Note: the PDK is modified. The flow below ran on ASAP7 with modified .lib files, in which the cells' delays, pin capacitances and power were randomly rescaled. The results are therefore not those of the original ASAP7. The other PDK files (.lef, .gds, wire RC) are unchanged.

## config.mk

```make
export PLATFORM = asap7
export DESIGN_NAME = dram_arbiter
export DESIGN_NICKNAME = d
export VERILOG_FILES = /design/src/rtl/dram_arbiter.sv
export SDC_FILE = /design/constraint.sdc
export NUM_CORES = 1
export LEC_CHECK = 0
export ABC_AREA = 1
export BC_NLDM_LIB_FILES = /design/modified/asap7sc7p5t_AO_RVT_FF_nldm_211120.lib /design/modified/asap7sc7p5t_INVBUF_RVT_FF_nldm_220122.lib /design/modified/asap7sc7p5t_OA_RVT_FF_nldm_211120.lib /design/modified/asap7sc7p5t_SIMPLE_RVT_FF_nldm_211120.lib /design/modified/asap7sc7p5t_SEQ_RVT_FF_nldm_220123.lib
export BUFFER_PORTS_ARGS = -buffer_cell BUFx2_ASAP7_75t_R
export CAP_MARGIN = 20
export CORE_UTILIZATION = 45
export CORNER = BC
export DETAILED_ROUTE_END_ITERATION = 7
export PLACE_DENSITY = 0.78
export SLEW_MARGIN = 0
export SYNTH_ARGS = -nofsm -noshare
export SYNTH_HDL_FRONTEND = slang
export SYNTH_SLANG_ARGS = --single-unit
```

## constraint.sdc

```tcl
# times in ps, capacitances in fF
create_clock -name clk_i -period 130 [get_ports clk_i]
set_clock_uncertainty 10 [all_clocks]
set_input_delay 32.5 -clock clk_i [delete_from_list [all_inputs] [get_ports clk_i]]
set_output_delay 32.5 -clock clk_i [all_outputs]
set_load 10 [all_outputs]
```

## src/rtl/dram_arbiter.sv

```systemverilog
// Shares the single-port data RAM between the CPU data bus and the SPI host path.
// One access at a time through IDLE -> ACCESS -> RESP -> DONE. The CPU has priority, bounded by a starvation counter.

module dram_arbiter #(
   parameter int unsigned XLEN       = 32,
   parameter int unsigned STARVE_MAX = 4
) (
   input  logic            clk_i,
   input  logic            rst_n_i,
   input  logic            cpu_rst_n_i,

   input  logic            cpu_req_i,
   input  logic            cpu_wr_i,
   input  logic [XLEN-1:0] cpu_addr_i,
   input  logic [31:0]     cpu_wdata_i,
   input  logic [3:0]      cpu_be_i,
   output logic            cpu_ack_o,
   output logic [31:0]     cpu_rdata_o,

   input  logic            host_req_i,
   input  logic            host_wr_i,
   input  logic [XLEN-1:0] host_addr_i,
   input  logic [31:0]     host_wdata_i,
   input  logic [3:0]      host_be_i,
   output logic            host_ack_o,
   output logic [31:0]     host_rdata_o,

   output logic            ram_en_o,
   output logic [3:0]      ram_we_o,
   output logic [XLEN-1:0] ram_addr_o,
   output logic [31:0]     ram_wdata_o,
   input  logic [31:0]     ram_rdata_i,

   output logic [1:0]      dbg_state_o
);

   // Handshake: a requester raises req with stable wr/addr/wdata/be and holds it until
   // its one-cycle ack. In the ack cycle and the cycle after it, it may drop req or present
   // a new request; the arbiter samples requests only in IDLE.

   typedef enum logic [1:0] {S_IDLE, S_ACCESS, S_RESP, S_DONE} state_e;
   typedef enum logic [1:0] {OWN_NONE, OWN_CPU, OWN_HOST} owner_e;

   localparam logic [3:0] STARVE_LIM = 4'(STARVE_MAX);

   state_e            state_q;
   owner_e            owner_q;
   logic [3:0]        starve_cnt_q, starve_cnt_d;

   logic              ram_en_q;
   logic [3:0]        ram_we_q;
   logic [XLEN-1:0]   ram_addr_q;
   logic [31:0]       ram_wdata_q;
   logic              cpu_ack_q, host_ack_q;
   logic [31:0]       cpu_rdata_q, host_rdata_q;

   logic              cpu_elig, host_elig, starved;
   logic              grant_cpu, grant_host;

   always_comb begin
      cpu_elig   = cpu_req_i & cpu_rst_n_i;
      host_elig  = host_req_i;
      starved    = (starve_cnt_q >= STARVE_LIM);
      grant_cpu  = cpu_elig & (~host_elig | ~starved);
      grant_host = host_elig & (~cpu_elig | starved);
   end

   // The counter only measures CPU wins while the host is actually waiting.
   always_comb begin
      starve_cnt_d = starve_cnt_q;
      if (state_q == S_IDLE) begin
         if (!host_req_i || grant_host) begin
            starve_cnt_d = 4'd0;
         end else if (grant_cpu && (starve_cnt_q < STARVE_LIM)) begin
            starve_cnt_d = starve_cnt_q + 4'd1;
         end
      end
   end

   always_ff @(posedge clk_i or negedge rst_n_i) begin
      if (!rst_n_i) begin
         state_q      <= S_IDLE;
         owner_q      <= OWN_NONE;
         starve_cnt_q <= 4'd0;
         ram_en_q     <= 1'b0;
         ram_we_q     <= 4'd0;
         ram_addr_q   <= '0;
         ram_wdata_q  <= 32'd0;
         cpu_ack_q    <= 1'b0;
         host_ack_q   <= 1'b0;
         cpu_rdata_q  <= 32'd0;
         host_rdata_q <= 32'd0;
      end else begin
         ram_en_q     <= 1'b0;
         ram_we_q     <= 4'd0;
         ram_addr_q   <= '0;
         ram_wdata_q  <= 32'd0;
         cpu_ack_q    <= 1'b0;
         host_ack_q   <= 1'b0;
         starve_cnt_q <= starve_cnt_d;

         case (state_q)
            S_IDLE: begin
               if (grant_cpu) begin
                  owner_q     <= OWN_CPU;
                  state_q     <= S_ACCESS;
                  ram_en_q    <= 1'b1;
                  ram_we_q    <= {4{cpu_wr_i}} & cpu_be_i;
                  ram_addr_q  <= cpu_addr_i;
                  ram_wdata_q <= cpu_wdata_i;
               end else if (grant_host) begin
                  owner_q     <= OWN_HOST;
                  state_q     <= S_ACCESS;
                  ram_en_q    <= 1'b1;
                  ram_we_q    <= {4{host_wr_i}} & host_be_i;
                  ram_addr_q  <= host_addr_i;
                  ram_wdata_q <= host_wdata_i;
               end
            end

            S_ACCESS: begin
               state_q <= S_RESP;
            end

            // RAM data for the ACCESS cycle is valid now; writes capture don't-care data.
            S_RESP: begin
               state_q <= S_DONE;
               if (owner_q == OWN_CPU) begin
                  cpu_rdata_q <= ram_rdata_i;
                  cpu_ack_q   <= 1'b1;
               end else if (owner_q == OWN_HOST) begin
                  host_rdata_q <= ram_rdata_i;
                  host_ack_q   <= 1'b1;
               end
            end

            S_DONE: begin
               state_q <= S_IDLE;
               owner_q <= OWN_NONE;
            end

            default: begin
               state_q <= S_IDLE;
               owner_q <= OWN_NONE;
            end
         endcase
      end
   end

   assign ram_en_o     = ram_en_q;
   assign ram_we_o     = ram_we_q;
   assign ram_addr_o   = ram_addr_q;
   assign ram_wdata_o  = ram_wdata_q;
   assign cpu_ack_o    = cpu_ack_q;
   assign cpu_rdata_o  = cpu_rdata_q;
   assign host_ack_o   = host_ack_q;
   assign host_rdata_o = host_rdata_q;
   assign dbg_state_o  = state_q;

endmodule

```

## asap7_excerpts/config.mk

```make
# From asap7/config.mk (excerpt)
# A value set with ?= is a default, which the design's own settings replace.
export DONT_USE_CELLS          = *x1p*_ASAP7* *xp*_ASAP7*
export DONT_USE_CELLS          += SDF* ICG*
export PLACE_DENSITY ?= 0.60
export MIN_ROUTING_LAYER       ?= M2
export MIN_CLK_ROUTING_LAYER   ?= M4
export MAX_ROUTING_LAYER       ?= M7
```

## asap7_excerpts/tech.lef

```lef
# From asap7/lef/asap7_tech_1x_201209.lef (excerpt)
LAYER M2
  TYPE ROUTING ;
  DIRECTION HORIZONTAL ;
  WIDTH 0.018 ;
  PITCH 0.045 0.036 ;
END M2
LAYER M3
  TYPE ROUTING ;
  DIRECTION VERTICAL ;
  PITCH 0.036 ;
  WIDTH 0.018 ;
END M3
LAYER M4
  TYPE ROUTING ;
  DIRECTION HORIZONTAL ;
  PITCH 0.048 ;
  WIDTH 0.024 ;
END M4
LAYER M5
  TYPE ROUTING ;
  DIRECTION VERTICAL ;
  PITCH 0.048 ;
  WIDTH 0.024 ;
END M5
LAYER M6
  TYPE ROUTING ;
  DIRECTION HORIZONTAL ;
  PITCH 0.064 ;
  WIDTH 0.032 ;
END M6
LAYER M7
  TYPE ROUTING ;
  DIRECTION VERTICAL ;
  PITCH 0.064 ;
  WIDTH 0.032 ;
  TYPE ROUTING ;
  DIRECTION VERTICAL ;
END M7
# From asap7/lef/asap7sc7p5t_28_R_1x_220121a.lef (excerpt)
SITE asap7sc7p5t
  CLASS CORE ;
  SIZE 0.054 BY 0.270 ;
END asap7sc7p5t
```

## asap7_excerpts/setRC.tcl

```tcl
# From asap7/setRC.tcl (excerpt)
# Resistance in kohm and capacitance in fF, per um of wire. Final timing uses extracted values instead.
set_layer_rc -layer M2 -resistance 4.62311E-02 -capacitance 1.84542E-01
set_layer_rc -layer M3 -resistance 3.63251E-02 -capacitance 1.53955E-01
set_layer_rc -layer M4 -resistance 2.03083E-02 -capacitance 1.89434E-01
set_layer_rc -layer M5 -resistance 1.93005E-02 -capacitance 1.71593E-01
set_layer_rc -layer M6 -resistance 1.18619E-02 -capacitance 1.76146E-01
set_layer_rc -layer M7 -resistance 1.25311E-02 -capacitance 1.47030E-01
set_wire_rc -signal -resistance 3.23151E-02 -capacitance 1.73323E-01
set_wire_rc -clock -resistance 5.13971E-02 -capacitance 1.44549E-01
```

## asap7_excerpts/modified/cells.lib

```liberty
/* Modified .lib (not the original ASAP7 values) */
/* An excerpt, not the whole library; the values are the modified ones that the flow read. It holds,
   for a selection of cell families, the type with the most instances after synthesis of the first
   run. Some cells of the worst setup path after layout of the first run are included. Delay tables
   are given for some arcs of that path, cut to the rows and columns near its slews and loads.
   Further tables are examples, with their first few index points only. All files have the units and
   conditions of the first. Other cells, attributes and tables are omitted. */
/* /design/modified/asap7sc7p5t_AO_RVT_FF_nldm_211120.lib (modified) */
library (asap7sc7p5t_AO_RVT_FF_nldm_211120) {
  delay_model : table_lookup;
  capacitive_load_unit (1,ff);
  leakage_power_unit : "1pW";
  time_unit : "1ps";
  voltage_unit : "1V";
  nom_voltage : 0.77;
  lu_table_template (delay_template_7x7_x1) {
    variable_1 : input_net_transition;
    variable_2 : total_output_net_capacitance;
  }
  cell (AOI21x1_ASAP7_75t_R) {
    area : 0.11664;
    leakage_power () {
      value : 37.1646;
    }
    pin (Y) {
      direction : output;
      function : "(!A1 * !B) + (!A2 * !B)";
      timing () {
        related_pin : "A1";
        timing_sense : negative_unate;
        timing_type : combinational;
        cell_rise (delay_template_7x7_x1) {
          index_1 ("5, 10");
          index_2 ("0.36, 0.72, 1.44");
          values ( \
            "5.07292, 5.95371, 7.63194", \
            "5.8721, 6.85127, 8.55856" \
          );
        }
      }
    }
    pin (A1) {
      direction : input;
      capacitance : 1.40096;
      rise_capacitance : 1.38231;
      fall_capacitance : 1.40096;
    }
    pin (A2) {
      direction : input;
      capacitance : 1.23144;
      rise_capacitance : 1.23039;
      fall_capacitance : 1.23144;
    }
    pin (B) {
      direction : input;
      capacitance : 1.40303;
      rise_capacitance : 1.40303;
      fall_capacitance : 1.40022;
    }
  }
}
/* /design/modified/asap7sc7p5t_INVBUF_RVT_FF_nldm_220122.lib (modified) */
library (asap7sc7p5t_INVBUF_RVT_FF_nldm_211120) {
  lu_table_template (delay_template_7x7_x1) {
    variable_1 : input_net_transition;
    variable_2 : total_output_net_capacitance;
  }
  power_lut_template (power_template_7x7_x1) {
    variable_1 : input_transition_time;
    variable_2 : total_output_net_capacitance;
  }
  cell (BUFx3_ASAP7_75t_R) {
    area : 0.08748;
    leakage_power () {
      value : 49.5767;
    }
    pin (Y) {
      direction : output;
      function : "A";
      timing () {
        related_pin : "A";
        timing_sense : positive_unate;
        timing_type : combinational;
        cell_fall (delay_template_7x7_x1) {
          index_1 ("10, 20");
          index_2 ("2.88, 5.76");
          values ( \
            "8.93246, 10.504", \
            "10.7192, 12.2937" \
          );
        }
      }
    }
    pin (A) {
      direction : input;
      capacitance : 0.776735;
      rise_capacitance : 0.77657;
      fall_capacitance : 0.776735;
    }
  }
  cell (BUFx6f_ASAP7_75t_R) {
    area : 0.1458;
    pin (Y) {
      direction : output;
      function : "A";
      timing () {
        related_pin : "A";
        timing_sense : positive_unate;
        timing_type : combinational;
        cell_rise (delay_template_7x7_x1) {
          index_1 ("5, 10");
          index_2 ("5.76, 11.52");
          values ( \
            "7.46941, 9.17316", \
            "8.37827, 10.0672" \
          );
        }
      }
    }
    pin (A) {
      direction : input;
      capacitance : 1.49314;
      rise_capacitance : 1.49314;
      fall_capacitance : 1.48917;
    }
  }
  cell (INVx1_ASAP7_75t_R) {
    area : 0.04374;
    leakage_power () {
      value : 22.179;
    }
    pin (Y) {
      direction : output;
      function : "!A";
      internal_power () {
        related_pin : "A";
        rise_power (power_template_7x7_x1) {
          index_1 ("5, 10");
          index_2 ("0.72, 1.44");
          values ( \
            "0.112402, 0.115764", \
            "0.108224, 0.110247" \
          );
        }
      }
    }
    pin (A) {
      direction : input;
      capacitance : 0.717902;
      rise_capacitance : 0.717862;
      fall_capacitance : 0.717902;
    }
  }
  cell (INVx3_ASAP7_75t_R) {
    area : 0.0729;
    pin (Y) {
      direction : output;
      function : "!A";
      timing () {
        related_pin : "A";
        timing_sense : negative_unate;
        timing_type : combinational;
        cell_rise (delay_template_7x7_x1) {
          index_1 ("5, 10, 20");
          index_2 ("2.88, 5.76");
          values ( \
            "4.18179, 6.0968", \
            "5.36049, 7.36548", \
            "7.00833, 9.63843" \
          );
        }
      }
    }
    pin (A) {
      direction : input;
      capacitance : 2.05742;
      rise_capacitance : 2.0566;
      fall_capacitance : 2.05742;
    }
  }
}
/* /design/modified/asap7sc7p5t_OA_RVT_FF_nldm_211120.lib (modified) */
library (asap7sc7p5t_OA_RVT_FF_nldm_211120) {
  lu_table_template (delay_template_7x7_x1) {
    variable_1 : input_net_transition;
    variable_2 : total_output_net_capacitance;
  }
  cell (OAI21x1_ASAP7_75t_R) {
    area : 0.11664;
    leakage_power () {
      value : 55.8605;
    }
    pin (Y) {
      direction : output;
      function : "(!A1 * !A2) + (!B)";
      timing () {
        related_pin : "A1";
        timing_sense : negative_unate;
        timing_type : combinational;
        cell_rise (delay_template_7x7_x1) {
          index_1 ("5, 10, 20");
          index_2 ("0.72, 1.44, 2.88");
          values ( \
            "5.03191, 6.29643, 8.74302", \
            "6.02548, 7.27016, 9.72424", \
            "7.68365, 9.22317, 11.852" \
          );
        }
      }
    }
    pin (A1) {
      direction : input;
      capacitance : 1.43748;
      rise_capacitance : 1.43748;
      fall_capacitance : 1.42091;
    }
    pin (A2) {
      direction : input;
      capacitance : 1.25155;
      rise_capacitance : 1.25003;
      fall_capacitance : 1.25155;
    }
    pin (B) {
      direction : input;
      capacitance : 1.59951;
      rise_capacitance : 1.59879;
      fall_capacitance : 1.59951;
    }
  }
}
/* /design/modified/asap7sc7p5t_SIMPLE_RVT_FF_nldm_211120.lib (modified) */
library (asap7sc7p5t_SIMPLE_RVT_FF_nldm_250407) {
  lu_table_template (delay_template_7x7) {
    variable_1 : input_net_transition;
    variable_2 : total_output_net_capacitance;
  }
  power_lut_template (power_template_7x7) {
    variable_1 : input_transition_time;
    variable_2 : total_output_net_capacitance;
  }
  cell (AND3x2_ASAP7_75t_R) {
    area : 0.10206;
    cell_leakage_power : 64.0996;
    leakage_power () {
      value : 64.0996;
    }
    pin (Y) {
      direction : output;
      function : "(A * B * C)";
      timing () {
        related_pin : "A";
        timing_sense : positive_unate;
        timing_type : combinational;
        cell_rise (delay_template_7x7) {
          index_1 ("5, 10, 20");
          index_2 ("1.44, 2.88");
          values ( \
            "10.687, 12.2682", \
            "11.3853, 12.9666", \
            "12.8869, 14.459" \
          );
        }
      }
    }
    pin (A) {
      direction : input;
      capacitance : 0.817657;
      rise_capacitance : 0.816581;
      fall_capacitance : 0.817657;
    }
    pin (B) {
      direction : input;
      capacitance : 0.765419;
      rise_capacitance : 0.765419;
      fall_capacitance : 0.751688;
    }
    pin (C) {
      direction : input;
      capacitance : 0.806898;
      rise_capacitance : 0.806898;
      fall_capacitance : 0.792095;
    }
  }
  cell (NAND2x1_ASAP7_75t_R) {
    area : 0.08748;
    cell_leakage_power : 33.5905;
    leakage_power () {
      value : 33.5905;
    }
    pin (Y) {
      direction : output;
      function : "(!A) + (!B)";
      timing () {
        related_pin : "A";
        timing_sense : negative_unate;
        timing_type : combinational;
        cell_rise (delay_template_7x7) {
          index_1 ("5, 10");
          index_2 ("0.72, 1.44, 2.88");
          values ( \
            "6.5917, 8.29362, 11.6019", \
            "7.98488, 9.69697, 13.0278" \
          );
        }
      }
    }
    pin (A) {
      direction : input;
      capacitance : 1.0574;
      rise_capacitance : 1.0574;
      fall_capacitance : 1.0244;
    }
    pin (B) {
      direction : input;
      capacitance : 1.05894;
      rise_capacitance : 1.05736;
      fall_capacitance : 1.05894;
    }
  }
  cell (NOR2x1_ASAP7_75t_R) {
    area : 0.08748;
    cell_leakage_power : 24.7714;
    leakage_power () {
      value : 24.7714;
    }
    pin (Y) {
      direction : output;
      function : "(!A * !B)";
      timing () {
        related_pin : "A";
        timing_sense : negative_unate;
        timing_type : combinational;
        cell_rise (delay_template_7x7) {
          index_1 ("5, 10");
          index_2 ("0.72, 1.44, 2.88");
          values ( \
            "4.32459, 5.52863, 7.88357", \
            "5.10138, 6.34385, 8.71057" \
          );
        }
      }
      internal_power () {
        related_pin : "B";
        rise_power (power_template_7x7) {
          index_1 ("5, 10");
          index_2 ("0.72, 1.44, 2.88");
          values ( \
            "0.518672, 0.530658, 0.540299", \
            "0.505345, 0.515285, 0.528385" \
          );
        }
      }
    }
    pin (A) {
      direction : input;
      capacitance : 1.07855;
      rise_capacitance : 1.04222;
      fall_capacitance : 1.07855;
    }
    pin (B) {
      direction : input;
      capacitance : 1.09315;
      rise_capacitance : 1.09315;
      fall_capacitance : 1.09121;
    }
  }
  cell (OR2x2_ASAP7_75t_R) {
    area : 0.08748;
    cell_leakage_power : 53.3995;
    leakage_power () {
      value : 53.3995;
    }
    pin (Y) {
      direction : output;
      function : "(A) + (B)";
      timing () {
        related_pin : "A";
        timing_sense : positive_unate;
        timing_type : combinational;
        cell_rise (delay_template_7x7) {
          index_1 ("5, 10");
          index_2 ("1.44, 2.88");
          values ( \
            "8.28455, 9.65062", \
            "9.18975, 10.5523" \
          );
        }
      }
    }
    pin (A) {
      direction : input;
      capacitance : 0.849696;
      rise_capacitance : 0.831036;
      fall_capacitance : 0.849696;
    }
    pin (B) {
      direction : input;
      capacitance : 0.846622;
      rise_capacitance : 0.846622;
      fall_capacitance : 0.845777;
    }
  }
  cell (TIEHIx1_ASAP7_75t_R) {
    area : 0.04374;
    cell_leakage_power : 0.683228;
    leakage_power () {
      value : 0.683228;
    }
    pin (H) {
      direction : output;
      function : "1";
    }
  }
}
/* /design/modified/asap7sc7p5t_SEQ_RVT_FF_nldm_220123.lib (modified) */
library (asap7sc7p5t_SEQ_RVT_FF_nldm_220123) {
  lu_table_template (delay_template_7x7) {
    variable_1 : input_net_transition;
    variable_2 : total_output_net_capacitance;
  }
  power_lut_template (passive_power_template_7x1) {
    variable_1 : input_transition_time;
  }
  cell (DFFASRHQNx1_ASAP7_75t_R) {
    area : 0.37908;
    leakage_power () {
      value : 95.3355;
    }
    pin (QN) {
      direction : output;
      function : "IQN";
      timing () {
        related_pin : "CLK";
        timing_sense : non_unate;
        timing_type : rising_edge;
        cell_fall (delay_template_7x7) {
          index_1 ("5, 10, 20");
          index_2 ("0.72, 1.44, 2.88, 5.76");
          values ( \
            "29.2179, 32.3526, 37.4053, 45.1119", \
            "30.4437, 33.5823, 38.6356, 46.3399", \
            "32.6854, 35.8191, 40.8793, 48.584" \
          );
        }
      }
    }
    pin (CLK) {
      direction : input;
      capacitance : 0.513215;
      rise_capacitance : 0.513215;
      fall_capacitance : 0.513017;
      internal_power () {
        when : "(!D * !RESETN * !SETN * !QN)";
        rise_power (passive_power_template_7x1) {
          index_1 ("5, 10, 20");
          values ( \
            "0.42147, 0.415372, 0.409465" \
          );
        }
      }
    }
    pin (D) {
      direction : input;
      capacitance : 0.635898;
      rise_capacitance : 0.635898;
      fall_capacitance : 0.632921;
    }
    pin (RESETN) {
      direction : input;
      capacitance : 0.818967;
      rise_capacitance : 0.818967;
      fall_capacitance : 0.816309;
    }
    pin (SETN) {
      direction : input;
      capacitance : 1.18775;
      rise_capacitance : 1.18535;
      fall_capacitance : 1.18775;
    }
    ff (IQN,IQNN) {
      clear : "!SETN";
      clocked_on : "CLK";
      next_state : "!D";
      preset : "!RESETN";
    }
  }
}
```

Results with the modified .lib:
== Word level (Yosys, flattened, before mapping) ==
Cells that the tools add are included.

* $lt $le $gt $ge: 2
* Bitwise logic cells: 11
* Add/subtract/negate cells: 1
* Mux-type cells: 25
* Reduce and logical (&&, ||, !) cells: 10
* Equal/unequal tests: 6

{| class="wikitable"
|+ Operators by type and width
! operator !! number
|-
| 32-bit two-way mux || 6
|-
| 4-bit two-way mux || 5
|-
| 4-bit AND || 2
|-
| 1-bit two-way mux || 8
|-
| 2-bit two-way mux || 4
|-
| 2-bit one-hot mux with 4 select lines || 1
|-
| 2-bit equality test, second input constant || 3
|-
| 2-bit AND reduction || 3
|-
| 4-bit by 1-bit adder with 4-bit output, second input constant || 1
|-
| 2-bit by 1-bit equality test with 1-bit output, second input constant || 2
|-
| 4-bit by 3-bit >= comparator with 1-bit output, second input constant || 1
|-
| 4-bit by 3-bit less-than comparator with 1-bit output, second input constant || 1
|-
| 1-bit NOT || 4
|-
| 2-bit one-hot mux with 2 select lines || 1
|-
| 2-bit nonzero test || 2
|-
| 1-bit AND || 3
|-
| 3-bit != test, second input constant || 1
|-
| 3-bit AND reduction || 1
|-
| 2-bit zero test || 1
|-
| 1-bit bitwise OR || 2
|-
| 1-bit logical AND || 1
|-
| 1-bit zero test || 1
|-
| 1-bit logical OR || 1
|}

* Logic and storage cells: 66
* Bits in registers: 143
* Output and inout bits: 137
* Bits of input ports: 175

== Depth between registers and ports, before layout ==
Gate-level depths: netlist of the first run.

* Depth after elaboration: 7
* Depth in mapped cells: 7
* Depth with buffers taken out: 5

== Worst setup path before layout of the first run ==
Ideal clock, no wire load.

* Path kind: reg-to-reg
* Start: register state_q[1], in the netlist dbg_state_o[1]
* End: register owner_q[0]
* Period minus slack after synthesis: 118.2 ps
* Setup time: 11.9 ps
* Arrival time: 96.3 ps
* Setup slack: 11.8 ps
* Stages on the path, launching flop included: 6
* Buffers on the path: 1
* Required time: 108.1 ps
* Cell sequence: DFFASRHQNx1 > BUFx6f > INVx1 > NAND2x1 > OAI21x1 > OAI21x1

* Cells in the longest elaborated chain, start to end: 3
* Elaborated cells on any way between the ends: 6
* Those cells by class: 2 x eq/ne; 1 x mux; 3 x reduce/logical

{| class="wikitable"
|+ RTL lines
! element !! line !! text
|-
| start: declaration || 46 || <nowiki>state_e state_q;</nowiki>
|-
| start signal: assignment || 82 || <nowiki>state_q <= S_IDLE;</nowiki>
|-
| start signal: assignment || 106 || <nowiki>state_q <= S_ACCESS;</nowiki>
|-
| start signal: assignment || 113 || <nowiki>state_q <= S_ACCESS;</nowiki>
|-
| 2-bit zero test or 2-bit equality test (tied branches) || 102 || <nowiki>case (state_q)</nowiki>
|-
| 3-bit != test (no source line) or 2-bit nonzero test (tied branches) || n/a ||
|-
| 2-bit AND reduction (no source line) || n/a ||
|-
| end signal: assignment || 105 || <nowiki>owner_q <= OWN_CPU;</nowiki>
|-
| end signal: assignment || 112 || <nowiki>owner_q <= OWN_HOST;</nowiki>
|-
| end signal: assignment || 139 || <nowiki>owner_q <= OWN_NONE;</nowiki>
|-
| end: declaration || 47 || <nowiki>owner_e owner_q;</nowiki>
|}

Parallel ways exist; a longest one is shown, timed or not.
A chain may end at the register's enable or synchronous reset.

== Worst setup path in the final report of the first run ==
* Start: register state_q[1], in the netlist dbg_state_o[1]
* End: output dbg_state_o[1]

{| class="wikitable"
|+ RTL lines
! element !! line !! text
|-
| end: declaration || 34 || <nowiki>output logic [1:0] dbg_state_o</nowiki>
|}

No word-level cell between the ends.

== Cells and area after synthesis of the first run, for the excerpt's cell types ==
{| class="wikitable"
|+ Instances and area
! cell !! number !! total area (um^2)
|-
| INVx1 || 301 || 13.166
|-
| DFFASRHQNx1 || 142 || 53.829
|-
| NOR2x1 || 132 || 11.547
|-
| AOI21x1 || 68 || 7.932
|-
| AND3x2 || 41 || 4.184
|-
| BUFx3 || 18 || 1.575
|-
| BUFx6f || 15 || 2.187
|-
| NAND2x1 || 11 || 0.962
|-
| OAI21x1 || 8 || 0.933
|-
| OR2x2 || 1 || 0.087
|-
| TIEHIx1 || 1 || 0.044
|-
| other types (14) || 197 || 27.994
|-
| all cells || 935 || 124.440
|}

== Worst setup path after layout of the first run, arc by arc ==
With extracted wires. A load is pins plus wire; the timer also models wire resistance, so a delay can differ from the table's value at that load.

* Path kind: reg-to-output
* Launch clock arrival: 34.8 ps

{| class="wikitable"
|+ Arc by arc
! cell !! pins !! transitions !! input wire delay (ps) !! input slew (ps) !! fanout !! output load (fF) !! cell delay (ps) !! arrival at the output (ps)
|-
| DFFASRHQNx1 || CLK -> QN || rise -> fall || 0.0 || 7.3 || 2 || 1.72 || 33.9 || 68.7
|-
| BUFx3 || A -> Y || fall -> fall || 0.1 || 16.7 || 2 || 3.44 || 10.2 || 79.0
|-
| INVx3 || A -> Y || fall -> rise || 0.6 || 6.0 || 2 || 3.57 || 4.6 || 84.2
|-
| BUFx6f || A -> Y || rise -> rise || 0.8 || 7.3 || 1 || 10.68 || 8.2 || 93.2
|}

* Arrival time: 95.2 ps
* Required time: 87.5 ps
* Setup slack: -7.7 ps

Results with the modified .lib:
==> flow_summary.json, run 1 <==
{
  "grt_usage_pct": 10.3,
  "synth_top_cell_by_area": "DFFASRHQNx1",
  "synth_area_leaders": "DFFASRHQNx1 (43%), NOR3x1 (16%), INVx1 (11%), NOR2x1 (9.3%), AOI21x1 (6.4%)",
  "clock_latency_ps": 35,
  "final_antenna_net_count": 0,
  "synth_top_area_share_pct": 43.3,
  "slew_violations": 0,
  "grt_pass1_wl_mm": 4.58,
  "diodes": 0,
  "crit_type": "flip-flop to primary output",
  "crit_end": "dbg_state_o[1]",
  "drc_errors": 0,
  "yosysUniqueCellTypes": 25,
  "drive_gt1_share_pct": 38.0,
  "violations": "negative setup slack",
  "drt-total-wl_mm": 2.92,
  "numCtsBuffers": 17,
  "power_density_mw_per_mm2": 57600,
  "ys_seq_area_share_pct": 43.3,
  "finalWorstSetupSlack_ps": -7.72,
  "first_pass_iters": 4,
  "crit_path_start_kind": "flip-flop",
  "fillers": 1331,
  "dr_total_vias": 9669,
  "die_width_um": 18.6,
  "path_clk_slew_ps": 7,
  "hold_class": "input port to flip-flop",
  "crit_start": "dbg_state_o[1]$_DFFE_PN0P_",
  "power_leakage_nw": 43.0,
  "yosysWarnings": 1,
  "cts_sinks": 142,
  "worst_slew_pin_slew_ps": 50.9,
  "rsz0062_at_grt": "yes",
  "routabilityCongestion": 0.556,
  "crit_path_end_kind": "primary output",
  "m3_wirelength_mm": 1.40,
  "htreeDepth": 4,
  "clockBufferDepth": 2,
  "grt_max_degree": 39,
  "finalNetCount": 1710,
  "m2_length_um": 965,
  "setup_viol": 73,
  "tritoncts": "built",
  "initial_core_util_pct": 45.6,
  "synthToLayoutAreaGrowth_pct": 41.3,
  "portBuffers": 311,
  "syn_inst": 935,
  "hpwl_mm": 2.21,
  "placementRows": 61,
  "status": "complete, but fails checks",
  "placed_cells": 1502,
  "maxCapViolations": 0,
  "vias_per_cell": 5.79,
  "finalNonFillerCells": 1670,
  "rr_worst_depth": 8,
  "max_slew_margin_pct": 84.1,
  "io_pins": 312,
  "r2r_end": "cpu_rdata_o[14]$_DFFE_PN0P_",
  "vdd_drop_max_mv": 36.2,
  "gr-total-overflow": 0,
  "wl_m4_um": 403,
  "pre_cts_ws_ps": 6.03,
  "rr_startpoint": "dbg_state_o[0]$_DFFE_PN0P_",
  "power_mw": 10.1,
  "drtIter0Drc": 171,
  "syn_area_sq_um": 124,
  "dieArea_sq_um": 347,
  "grt_pass1_vias": 9546,
  "cp.arrival_ps": 95,
  "core_sq_um": 273,
  "synth_seq_cells": 142,
  "finalCritPeriodShare_pct": 106,
  "max_clock_freq_ghz": 7.26,
  "crit_fanout": 2,
  "wire_per_inst_um": 1.75,
  "die_h_um": 18.6,
  "finalCriticalPeriod_ps": 138,
  "ctsRootBufferMaster": "BUFx4",
  "r2r_slack_ps": -1,
  "hold_violations": 0,
  "avgSynthCellArea_sq_um": 0.133,
  "worstPathRequired_ps": 88,
  "fin_setup_tns_ps": -159
}
[report_power, final]
group	internal (mW)	switching [mW]
clock network	0.849	0.763
registers	2.72	0.300
logic	1.92	3.57
[synthesized netlist by cell type, drive strengths merged]
| cell type | n |
|---|---|
| DFFASRHQN | 142 |
| NAND2 | 15 |
| AND3 | 66 |
| NOR2 | 136 |
| OA21 | 2 |
| AND4 | 4 |
| AND2 | 2 |
| OAI21 | 8 |
| AO21 | 1 |
| AOI21 | 68 |
| TIEHI | 1 |
| NOR3 | 128 |
| INV | 304 |
| OR2 | 1 |
| BUF | 57 |
[stage by stage]
step                      util [%]  cell area, sq um  hold slack, ps
after CTS                     63.3               173          0.0168
after global routing          64.4               176          0.0535
after floorplan                  -               131            8.98
after detailed placement      57.1               156            21.9
final                         64.4               176           0.204
after global placement        57.1               156            21.5
[flip-flops by register name, indices dropped and copies added, names as in the netlist]
register,flops
starve_cnt_q,3
owner_q,2
ram_en_o,1
host_rdata_o,32
dbg_state_o,2
cpu_rdata_o,32
cpu_ack_o,1
host_ack_o,1
ram_we_o,4
ram_wdata_o,32
ram_addr_o,32
[placed cells by master (no fill, tap or decap)]
master        netlist  layout
OA21x2              2       2
AND3x1             25      25
INVx3               0       4
OR2x2               1       1
BUFx4f              6       1
OAI21x1             8       8
INVx1             301     300
BUFx6f             15      30
BUFx3              18     237
BUFx4               0       1
CKINVDCx5p33        0       1
INVx4               0       4
TIEHIx1             1     142
INVx6               0       3
NAND2x2             4       4
AND3x2             41      39
DFFASRHQNx1       142     142
NOR3x1            128     128
BUFx10              0      17
BUFx12f             5       3
NOR2x1            132     131
AND2x2              2       2
NAND2x1            11      11
BUFx12              0       1
AND4x2              1       1
AO21x1              1       1
NOR2x2              4       5
BUFx2              13     226
INVx5               0       1
AND4x1              3       3
BUFx24              0       1
AND3x4              0       2
INVx2               2       2
INVx8               1       1
AOI21x1            68      68
[area by class of cell]
| type | instances | area [sq um] | share of cell area [%] |
|---|---|---|---|
| Clock buffer | 20 | 4.11 | 2.34 |
| Clock inverter | 12 | 1.34 | 0.763 |
| Inverter | 304 | 13.5 | 7.65 |
| Multi-Input combinational cell | 431 | 50.7 | 28.8 |
| Sequential cell | 142 | 53.8 | 30.6 |
| Tap cell | 122 | 3.56 | 2.02 |
| Tie cell | 142 | 6.21 | 3.53 |
| Timing Repair Buffer | 497 | 42.6 | 24.2 |
[how the worst min path moves through the flow]
stage	start	end	cells past startpoint
floorplan	rst_n_i	cpu_ack_o$_DFF_PN0_	0
global placement	host_rdata_o[25]$_DFFE_PN0P_	host_rdata_o[25]$_DFFE_PN0P_	1
detailed placement	host_rdata_o[18]$_DFFE_PN0P_	host_rdata_o[18]$_DFFE_PN0P_	1
CTS	host_addr_i[18]	ram_addr_o[18]$_DFF_PN0_	5
global route	cpu_wdata_i[16]	ram_wdata_o[16]$_DFF_PN0_	5
finish	host_addr_i[18]	ram_addr_o[18]$_DFF_PN0_	5
[what timing repair did]
| item | 4_1_cts | 5_1_grt |
|---|---|---|
| hold buffers | 50 | 1 |
| setup endpoints to repair | 137 | 187 |
| pin swaps | 0 | 14 |
| resized for setup | 147 | 20 |
| setup buffers | 63 | 20 |
| gates cloned | 0 | 2 |
| endpoints found under the hold margin | 51 | 1 |
[routing by layer]
layer,GRT usage [%],share of wire [%],vias up
M1,-,-,3793
M3,20.8,48,710
M5,3.44,5.1,0
M6,0,0,0
M2,21.9,33,5003
M4,4.51,14,163
M7,0,0,-
[worst max-delay path, cell delays in order, from the launching register on]
cell and delay, ps:
DFFASRHQNx1 34, BUFx3 10, INVx3 5, BUFx6f 8
[logic make-up after synthesis]
logic type / after synthesis / synth area share, %
other: 1 / 0.0351
flip-flops: 142 / 43.3
buffers and inverters: 361 / 16.2
AO/OA/AOI/OAI: 79 / 7.36
AND/OR/NAND/NOR: 352 / 33.2
Power figures use the tool's default switching activity.
==> run 2, diff against run 1 <==
BUFFER_PORTS_ARGS = not set   (was -buffer_cell BUFx2_ASAP7_75t_R)
DONT_BUFFER_PORTS = 1   (was not set)
PLACE_DENSITY = 0.68   (was 0.78)
Results with the modified .lib:
==> run 2 against run 1 <==
The run still ends with negative setup slack unresolved. Clock-buffer cell count stayed put. Combinational power decreased by 12%. Power fell by 4.9%. Die area is the same. Non-clock buffer count shrank 117. Highest routed layer unchanged.
==> flow_summary.json, run 2 (synthesis results as in run 1) <==
{
  "cts_sinks": 142,
  "tritoncts": "built",
  "routabilityCongestion": 0.562,
  "clockBufferDepth": 2,
  "drt-total-wl_mm": 3.01,
  "slowest_stage": "DFFASRHQNx1",
  "grt_pass1_vias": 9263,
  "final_common_cell": "BUFx2",
  "crit_path_end_kind": "primary output",
  "clock_latency_ps": 36,
  "setup_viol": 102,
  "power_density_mw_per_mm2": 57900,
  "io_pins": 312,
  "finalNetCount": 1593,
  "dr_total_vias": 9461,
  "maxCapViolations": 0,
  "worst_slew_pin_slew_ps": 225,
  "hold_class": "input port to flip-flop",
  "fin_util_pct": 60.9,
  "finalNonFillerCells": 1553,
  "placementRows": 61,
  "cp.arrival_ps": 93,
  "finalWorstSetupSlack_ps": -5.05,
  "die_h_um": 18.6,
  "status": "complete, but fails checks",
  "rr_worst_depth": 6,
  "worstPathRequired_ps": 88,
  "dieArea_sq_um": 347,
  "grt_usage_pct": 10.5,
  "placed_cells": 1185,
  "final_antenna_net_count": 0,
  "first_pass_iters": 4,
  "vdd_drop_max_mv": 37.3,
  "power_switching_mw": 4.69,
  "path_clk_slew_ps": 8,
  "crit_path_start_kind": "flip-flop",
  "numCtsBuffers": 17,
  "slew_violations": 0,
  "drc_errors": 0,
  "crit_fanout": 2,
  "power_leakage_nw": 41.2,
  "finalCritPeriodShare_pct": 104,
  "min_path_cells": 4,
  "slowest_delay_ps": 38,
  "intPower_mw": 4.93,
  "power_frac_seq_pct": 32.9,
  "wire_per_inst_um": 1.94,
  "initial_core_util_pct": 45.6,
  "gr-total-overflow": 0,
  "portBuffers": 0,
  "clkPwrFrac_pct": 17.0,
  "switching_share_pct": 48.8,
  "ctsRootBufferMaster": "BUFx4",
  "fin_setup_tns_ps": -170,
  "grt_max_degree": 141,
  "worstPathCellList": "INVx2",
  "drive_gt1_share_pct": 42.3,
  "critical-path-top-delay-family": "flip-flops",
  "core_sq_um": 273,
  "diodes": 0,
  "rr_startpoint": "dbg_state_o[0]$_DFFE_PN0P_",
  "whs_endpoint": "ram_we_o[1]$_DFF_PN0_",
  "drtIter0Drc": 253,
  "max_clock_freq_ghz": 7.40,
  "vias_per_cell": 6.09,
  "htreeDepth": 4,
  "die_width_um": 18.6,
  "grt_pass1_wl_mm": 4.65,
  "violations": "negative setup slack",
  "rsz0062_at_grt": "yes",
  "critPathBufInv": 1,
  "r2r_end": "host_rdata_o[14]$_DFFE_PN0P_",
  "r2r_slack_ps": -4,
  "synthToLayoutAreaGrowth_pct": 33.7,
  "hpwl_mm": 1.97,
  "max_slew_margin_pct": 29.7,
  "hold_violations": 0,
  "hold_start": "cpu_be_i[1]",
  "layout_common_cells": "BUFx2 (259), INVx1 (167), DFFASRHQNx1 (142), TIEHIx1 (142), NOR2x1 (131)",
  "finalCriticalPeriod_ps": 135,
  "combPwrFrac_pct": 50.2,
  "crit_type": "flip-flop to primary output"
}
## run 2: cell count changes in the layout (fill, tap and decap cells not counted), moves of 3 or more
cell and change:
AND3x2 +3, BUFx12f -3, BUFx2 +33, BUFx3 -131
BUFx6f -16, BUFx8 +3, INVx1 -133, INVx2 +62
INVx3 +62, INVx4 +3, INVx5 +7
## run 2: how the worst max path moves through the flow
stage,start,to,cells after the start
after floorplan,dbg_state_o[1]$_DFFE_PN0P_,owner_q[0]$_DFFE_PN0P_,5
after global placement,dbg_state_o[0]$_DFFE_PN0P_,host_rdata_o[28]$_DFFE_PN0P_,6
after detailed placement,dbg_state_o[0]$_DFFE_PN0P_,cpu_rdata_o[10]$_DFFE_PN0P_,6
after CTS,host_rdata_o[3]$_DFFE_PN0P_,host_rdata_o[3],1
after global routing,dbg_state_o[1]$_DFFE_PN0P_,dbg_state_o[1],2
final,cpu_rdata_o[8]$_DFFE_PN0P_,cpu_rdata_o[8],1
## run 2: power by group through the flow
stage / Clock (mW) / Sequential, mW / Combinational, mW
floorplan: 0 / 3.08 / 3.63
global placement: 0 / 3.15 / 3.77
detailed placement: 0 / 3.14 / 3.80
CTS: 1.65 / 3.14 / 4.69
global route: 1.70 / 3.19 / 4.98
finish: 1.63 / 3.17 / 4.83
## run 2: cell type report
type                            instances  area (sq um)
Fill cell                            1231           107
Sequential cell                       142          53.8
Multi-Input combinational cell        431          50.5
Timing Repair Buffer                  380          30.4
Inverter                              304          16.6
Tie cell                              142          6.21
Clock buffer                           20          4.16
Tap cell                              122          3.56
Clock inverter                         12          1.15
## run 2: timing repair
| item | in CTS | in global routing |
|---|---|---|
| pin swaps | 0 | 0 |
| hold buffers | 257 | 3 |
| endpoints found under the setup margin | 137 | 150 |
| endpoints found under the hold margin | 279 | 3 |
| setup buffers | 63 | 13 |
## run 2: stage by stage
step / total power, mW / worst slack, ps / instance area (sq um) / hold WS [ps]
2_1_floorplan: 6.71 / 11.8 / 131 / 8.98
3_3_place_gp: 6.92 / 10.9 / 132 / 17.8
3_5_place_dp: 6.94 / 10.2 / 132 / 17.9
4_1_cts: 9.47 / -8.25 / 164 / -0.0791
5_1_grt: 9.87 / -8.81 / 166 / 0.160
6_report: 9.63 / -5.05 / 166 / 1.42
## run 2: layer usage
layer	global-route usage, %	up-vias	routed length [um]
M1	-	3559	-
M2	22.0	5035	967
M3	21.1	698	1490
M4	5.31	169	412
M5	3.23	0	138
M6	0	0	0
M7	0	-	0
## run 2: worst register-to-register path: stages, from the launching register on
cell	delay, ps
DFFASRHQNx1	34
BUFx6f	10
INVx8	5
NOR2x2	9
BUFx6f	13
AND3x1	33
AOI21x1	8
